File: src/rtl/bin2bcd_seq_if.sv
// Handshake bundle for bin2bcd_seq: input valid/ready with binary value, output valid/ready with BCD result.
// The converter takes the slave modport; the producer/consumer side takes master.
interface bin2bcd_seq_if #(
  parameter int BIN_W  = 8,
  parameter int DIGITS = 3
);
  logic                  in_valid;
  logic                  in_ready;
  logic [BIN_W-1:0]      bin_in;
  logic                  out_valid;
  logic                  out_ready;
  logic [4*DIGITS-1:0]   bcd_out;
  logic                  ovf;
  logic                  out_neg;

  modport master (
    output in_valid, bin_in, out_ready,
    input  in_ready, out_valid, bcd_out, ovf, out_neg
  );

  modport slave (
    input  in_valid, bin_in, out_ready,
    output in_ready, out_valid, bcd_out, ovf, out_neg
  );
endinterface

File: src/rtl/bin2bcd_seq.sv
// Iterative double-dabble binary-to-BCD converter, one bit per clock, valid/ready on both sides.
// Define BCD_SIGNED_EN to treat bin_in as two's complement and report its sign on out_neg.
module bin2bcd_seq #(
  parameter int BIN_W  = 8,
  parameter int DIGITS = 3
) (
  input  logic            clk,
  input  logic            rst_n,
  bin2bcd_seq_if.slave    bus
);

  localparam int ACC_W = 4 * DIGITS;
  localparam int CNT_W = $clog2(BIN_W);

  typedef enum logic [1:0] {S_IDLE, S_SHIFT, S_DONE} state_t;

  state_t             r_state;
  state_t             w_state_nxt;
  logic [BIN_W-1:0]   r_bin;
  logic [ACC_W-1:0]   r_acc;
  logic [CNT_W-1:0]   r_cnt;
  logic               r_ovf;
  logic [ACC_W-1:0]   w_acc_adj;
  logic [BIN_W-1:0]   w_mag;
  logic               w_in_ready;
  logic               w_out_valid;
  logic               w_accept;
  logic               w_last;

`ifdef BCD_SIGNED_EN
  logic               r_neg;
  // Unary minus wraps the most negative value onto itself, which read unsigned is 2^(BIN_W-1).
  assign w_mag       = bus.bin_in[BIN_W-1] ? -bus.bin_in : bus.bin_in;
  assign bus.out_neg = r_neg;
`else
  assign w_mag       = bus.bin_in;
  assign bus.out_neg = 1'b0;
`endif

  assign w_last = (r_cnt == '0);

  always_comb begin
    w_state_nxt = r_state;
    w_in_ready  = 1'b0;
    w_out_valid = 1'b0;
    w_accept    = 1'b0;
    unique case (r_state)
      S_IDLE: begin
        w_in_ready = 1'b1;
        if (bus.in_valid) begin
          w_accept    = 1'b1;
          w_state_nxt = S_SHIFT;
        end
      end
      S_SHIFT: begin
        if (w_last) w_state_nxt = S_DONE;
      end
      S_DONE: begin
        w_out_valid = 1'b1;
        if (bus.out_ready) w_state_nxt = S_IDLE;
      end
      default: w_state_nxt = S_IDLE;
    endcase
  end

  // Per-digit add-3; digits never carry into each other.
  always_comb begin
    w_acc_adj = r_acc;
    for (int unsigned d = 0; d < DIGITS; d++) begin
      if (r_acc[4*d +: 4] >= 4'd5) w_acc_adj[4*d +: 4] = r_acc[4*d +: 4] + 4'd3;
    end
  end

  always_ff @(posedge clk or negedge rst_n) begin
    if (!rst_n) r_state <= S_IDLE;
    else        r_state <= w_state_nxt;
  end

  always_ff @(posedge clk or negedge rst_n) begin
    if (!rst_n) begin
      r_bin <= '0;
      r_acc <= '0;
      r_cnt <= '0;
      r_ovf <= 1'b0;
`ifdef BCD_SIGNED_EN
      r_neg <= 1'b0;
`endif
    end else if (w_accept) begin
      r_bin <= w_mag;
      r_acc <= '0;
      r_cnt <= CNT_W'(BIN_W - 1);
      r_ovf <= 1'b0;
`ifdef BCD_SIGNED_EN
      r_neg <= bus.bin_in[BIN_W-1];
`endif
    end else if (r_state == S_SHIFT) begin
      r_acc <= {w_acc_adj[ACC_W-2:0], r_bin[BIN_W-1]};
      r_bin <= {r_bin[BIN_W-2:0], 1'b0};
      r_ovf <= r_ovf | w_acc_adj[ACC_W-1];
      if (!w_last) r_cnt <= r_cnt - 1'b1;
    end
  end

  assign bus.in_ready  = w_in_ready;
  assign bus.out_valid = w_out_valid;
  assign bus.bcd_out   = r_acc;
  assign bus.ovf       = r_ovf;

endmodule

File: src/flat_wrapper.sv
// flat-port wrapper written by rule: the top's interface ports become plain ports
module bin2bcd_seq_flat 
#(
  parameter int BIN_W  = 8,
  parameter int DIGITS = 3
)
  (clk, rst_n, bus_in_valid, bus_bin_in, bus_out_ready, bus_in_ready, bus_out_valid, bus_bcd_out, bus_ovf, bus_out_neg);
  bin2bcd_seq_if #(.BIN_W(BIN_W), .DIGITS(DIGITS)) bus_i ();
  input  logic clk;
  input  logic rst_n;
  input wire logic [$bits(bus_i.in_valid)-1:0] bus_in_valid;
  input wire logic [$bits(bus_i.bin_in)-1:0] bus_bin_in;
  input wire logic [$bits(bus_i.out_ready)-1:0] bus_out_ready;
  output wire logic [$bits(bus_i.in_ready)-1:0] bus_in_ready;
  output wire logic [$bits(bus_i.out_valid)-1:0] bus_out_valid;
  output wire logic [$bits(bus_i.bcd_out)-1:0] bus_bcd_out;
  output wire logic [$bits(bus_i.ovf)-1:0] bus_ovf;
  output wire logic [$bits(bus_i.out_neg)-1:0] bus_out_neg;
  assign bus_i.in_valid = bus_in_valid;
  assign bus_i.bin_in = bus_bin_in;
  assign bus_i.out_ready = bus_out_ready;
  assign bus_in_ready = bus_i.in_ready;
  assign bus_out_valid = bus_i.out_valid;
  assign bus_bcd_out = bus_i.bcd_out;
  assign bus_ovf = bus_i.ovf;
  assign bus_out_neg = bus_i.out_neg;
  bin2bcd_seq #(.BIN_W(BIN_W), .DIGITS(DIGITS)) u_core (.clk(clk), .rst_n(rst_n), .bus(bus_i));
endmodule
File: config.mk
export PLATFORM = asap7
export DESIGN_NAME = bin2bcd_seq_flat
export DESIGN_NICKNAME = d
export VERILOG_FILES = /design/src/rtl/bin2bcd_seq_if.sv /design/src/rtl/bin2bcd_seq.sv /design/src/flat_wrapper.sv
export SDC_FILE = /design/constraint.sdc
export NUM_CORES = 1
export LEC_CHECK = 0
export ABC_AREA = 1
export BUFFER_PORTS_ARGS = -buffer_cell BUFx4_ASAP7_75t_R
export CORE_MARGIN = 3
export CORE_UTILIZATION = 25
export CORNER = TC
export CTS_CLUSTER_DIAMETER = 25
export DETAILED_ROUTE_END_ITERATION = 6
export SYNTH_ARGS = -nofsm -noshare
export SYNTH_HDL_FRONTEND = slang
export SYNTH_SLANG_ARGS = --single-unit
File: constraint.sdc
# times in ps, capacitances in fF
create_clock -name clk -period 300 [get_ports clk]
set_clock_uncertainty 20 [all_clocks]
set_input_delay 90 -clock clk [delete_from_list [all_inputs] [get_ports clk]]
set_output_delay 90 -clock clk [all_outputs]
set_load 0.5 [all_outputs]
==> impl_metrics.tcl <==
set metrics [dict create \
    leakagePower_nw 19.8 \
    cts.path.max_buffers 2 \
    via_count 1528 \
    rsz0062_at_grt "yes" \
    grt_use_total_pct 2.26 \
    wl_per_cell_microns 1.49 \
    clock_latency_ps 51 \
    m3WireLength_microns 205 \
    cts.sinks 26 \
    antenna_cells 0 \
    finalHoldViolCount 0 \
    wl_m2_microns 168 \
    max_freq_ghz 3.40 \
    synth_warnings 1 \
    cp_cell_sequence "BUFx3, AND2x4, BUFx6f" \
    cp.arrival_ps 184 \
    detail-route-antenna-nets 0 \
    final_nets 239 \
    cap_violations 0 \
    r2r_slack_ps 43 \
    fin_crit_sh_pct 98.2 \
    die_y_microns 15.5 \
    fp.dieArea_sq_um 241 \
    fin_crit_ps 294 \
    status "finished, final reports clean" \
    cts_inserted_buffers 3 \
    root_buffer "BUFx2" \
    ys_seq_elements 26 \
    die_x_microns 15.5 \
    slew_viol_final 0 \
    area_growth_pct 30.0 \
    place_congestion 0.483 \
    port_buffers 26 \
    grt_pass1_vias 1434 \
    drive_gt1_share_pct 30.5 \
    slew-limit-headroom_pct 78.0 \
    cts_tree "done" \
    path_class "reg -> out" \
    cts.reportedPaths.clkPinSlew_ps 44 \
    critPathLaunchType "flop" \
    core_sq_um 86.8 \
    worstPathRequired_ps 190 \
    rows 34 \
    syn_avg_cell_area_sq_um 0.139 \
    drc_errors 0 \
    grt_pass1_wl_microns 710 \
    routed_wl_microns 438 \
    htree_levels 1 \
    drtIter0Drc 28 \
    dp_hpwl_microns 339 \
    synth_seq_area_share_pct 43.5 \
    hold_class "in -> async" \
    p_per_area_mw_per_mm2 22600 \
    syn_area_sq_um 22.6 \
    grt_max_degree 27 \
    grt_remaining_overflow 0 \
    vias_per_cell 5.20 \
    ys_types 24 \
    p_total_mw 0.665 \
    drt_pre_antenna_iters 4 \
    tightest_slew_ps 70.3 \
    ir_drop_mv 4.65 \
    start_util_pct 26.1 \
    cpMaxStageDelayCell "DFFASRHQNx1" \
    worstPathMaxFanout 2 \
    m4_wirelength_microns 50 \
    syn-instance-count 163 \
    finalSetupViolations 0 \
    timing.hold.ws_ps 18.9 \
    end_kind "primary output" \
    slowest_delay_ps 72 \
    num_io_pins 28 \
]
[cells in the final DEF, fill, tap and decap left out]
| master | n |
|---|---|
| INVx1 | 19 |
| BUFx6f | 3 |
| NAND2x1 | 30 |
| XNOR2x2 | 2 |
| AOI21x1 | 5 |
| AND3x1 | 4 |
| INVx4 | 1 |
| DFFASRHQNx1 | 26 |
| NOR2x2 | 1 |
| AOI22x1 | 6 |
| INVx2 | 7 |
| NOR2x1 | 7 |
| AND2x2 | 11 |
| AO22x2 | 2 |
| AND2x4 | 1 |
| BUFx4 | 24 |
| OAI21x1 | 22 |
| TIEHIx1 | 26 |
| BUFx4f | 1 |
| BUFx2 | 3 |
| BUFx8 | 1 |
| AO21x1 | 8 |
| AO22x1 | 1 |
| NAND3x1 | 1 |
| BUFx3 | 12 |
| AOI211x1 | 1 |
| TIELOx1 | 1 |
[cell usage after synthesis (all sizes together)]
cell       number  area share (%)
AOI211          1            0.77
BUF             6             3.5
NOR2            8             3.3
AND3            4             1.5
TIELO           1            0.19
NAND2          30              12
TIEHI           1            0.19
AOI22           6             3.9
XNOR2           2             1.4
AO22            3             1.9
OAI21          22              11
INV            27             5.8
DFFASRHQN      26              44
AO21            8             3.1
NAND3           1            0.71
AOI21           5             2.6
AND2           12             4.6
[path summary, 6_finish.rpt]
check,from,to,depth (start not counted)
hold / removal,rst_n,u_core.bus.bcd_out[5]$_DFFE_PN0P_,1
setup reg to reg,u_core.r_state[0]$_DFFE_PN0P_,u_core.r_bin[6]$_DFFE_PN0P_,6
setup / recovery,u_core.r_state[0]$_DFFE_PN0P_,bus_in_ready,3
hold reg to reg,u_core.r_cnt[2]$_DFFE_PN0P_,u_core.r_cnt[2]$_DFFE_PN0P_,1
max in group asynchronous,rst_n,u_core.r_state[1]$_DFFE_PN0P_,1
min in group clk,u_core.r_cnt[2]$_DFFE_PN0P_,u_core.r_cnt[2]$_DFFE_PN0P_,1
[per-stage QoR]
stage,utilization (%),std cells,setup WS [ps],setup TNS [ps],instance area (sq um)
after floorplan,-,188,75.5,0,23.7
after global placement,32.2,279,34.6,0,27.9
after detailed placement,32.2,279,33.7,0,27.9
after CTS,33.4,290,-5.55,-8.66,29.0
after global routing,33.9,294,-3.43,-3.43,29.4
final,33.9,294,5.54,0,29.4
[cells by family after synthesis]
| logic type | Yosys count | synth area share [%] |
|---|---|---|
| xor+xnor | 2 | 1.42 |
| other cells | 2 | 0.386 |
| flops | 26 | 43.5 |
| compound gates | 45 | 23.5 |
| buf+inv | 33 | 9.34 |
| simple gates | 55 | 21.8 |
[timing repair]
| action | CTS | global route |
|---|---|---|
| hold buffers | 0 | 0 |
| pin swaps | 0 | 0 |
| setup endpoints to repair | 6 | 5 |
| resized for setup | 0 | 5 |
| setup buffers | 7 | 4 |
[worst max-delay path: cells and delay by family (launching register included)]
kind,cells,cell delay (ps)
AND/OR/NAND/NOR,1,20
buffers and inverters,2,42
flip-flops,1,72
[state kept, by name, summed over array words and instances (netlist names)]
signal,count
u_core.r_state,2
u_core.r_bin,8
u_core.bus.bcd_out,12
u_core.r_cnt,3
u_core.bus.ovf,1
[power breakdown]
part,leakage (nW),switching [mW],internal (mW)
logic,15.1,0.232,0.194
registers,4.33,0.0241,0.162
clock network,0.443,0.0308,0.0216
total,19.8,0.287,0.378
[cell type report]
class                   count  area (sq um)
repair buffers             40          4.05
inverters                  27          1.33
clock buffers               4         0.394
tie cells                  27          1.18
fillers                   441          57.3
flip-flops and latches     26          9.86
multi-input cells         102          10.6
well taps                  68          1.98
[metal layers]
metal / part of all wire (%) / track usage, %
M2: 38 / 4.78
M3: 47 / 4.09
M7: 0 / 0
M5: 3.0 / 0.539
M4: 11 / 1.67
M6: 0 / 0
No activity file was read; power rests on OpenSTA's default activity.
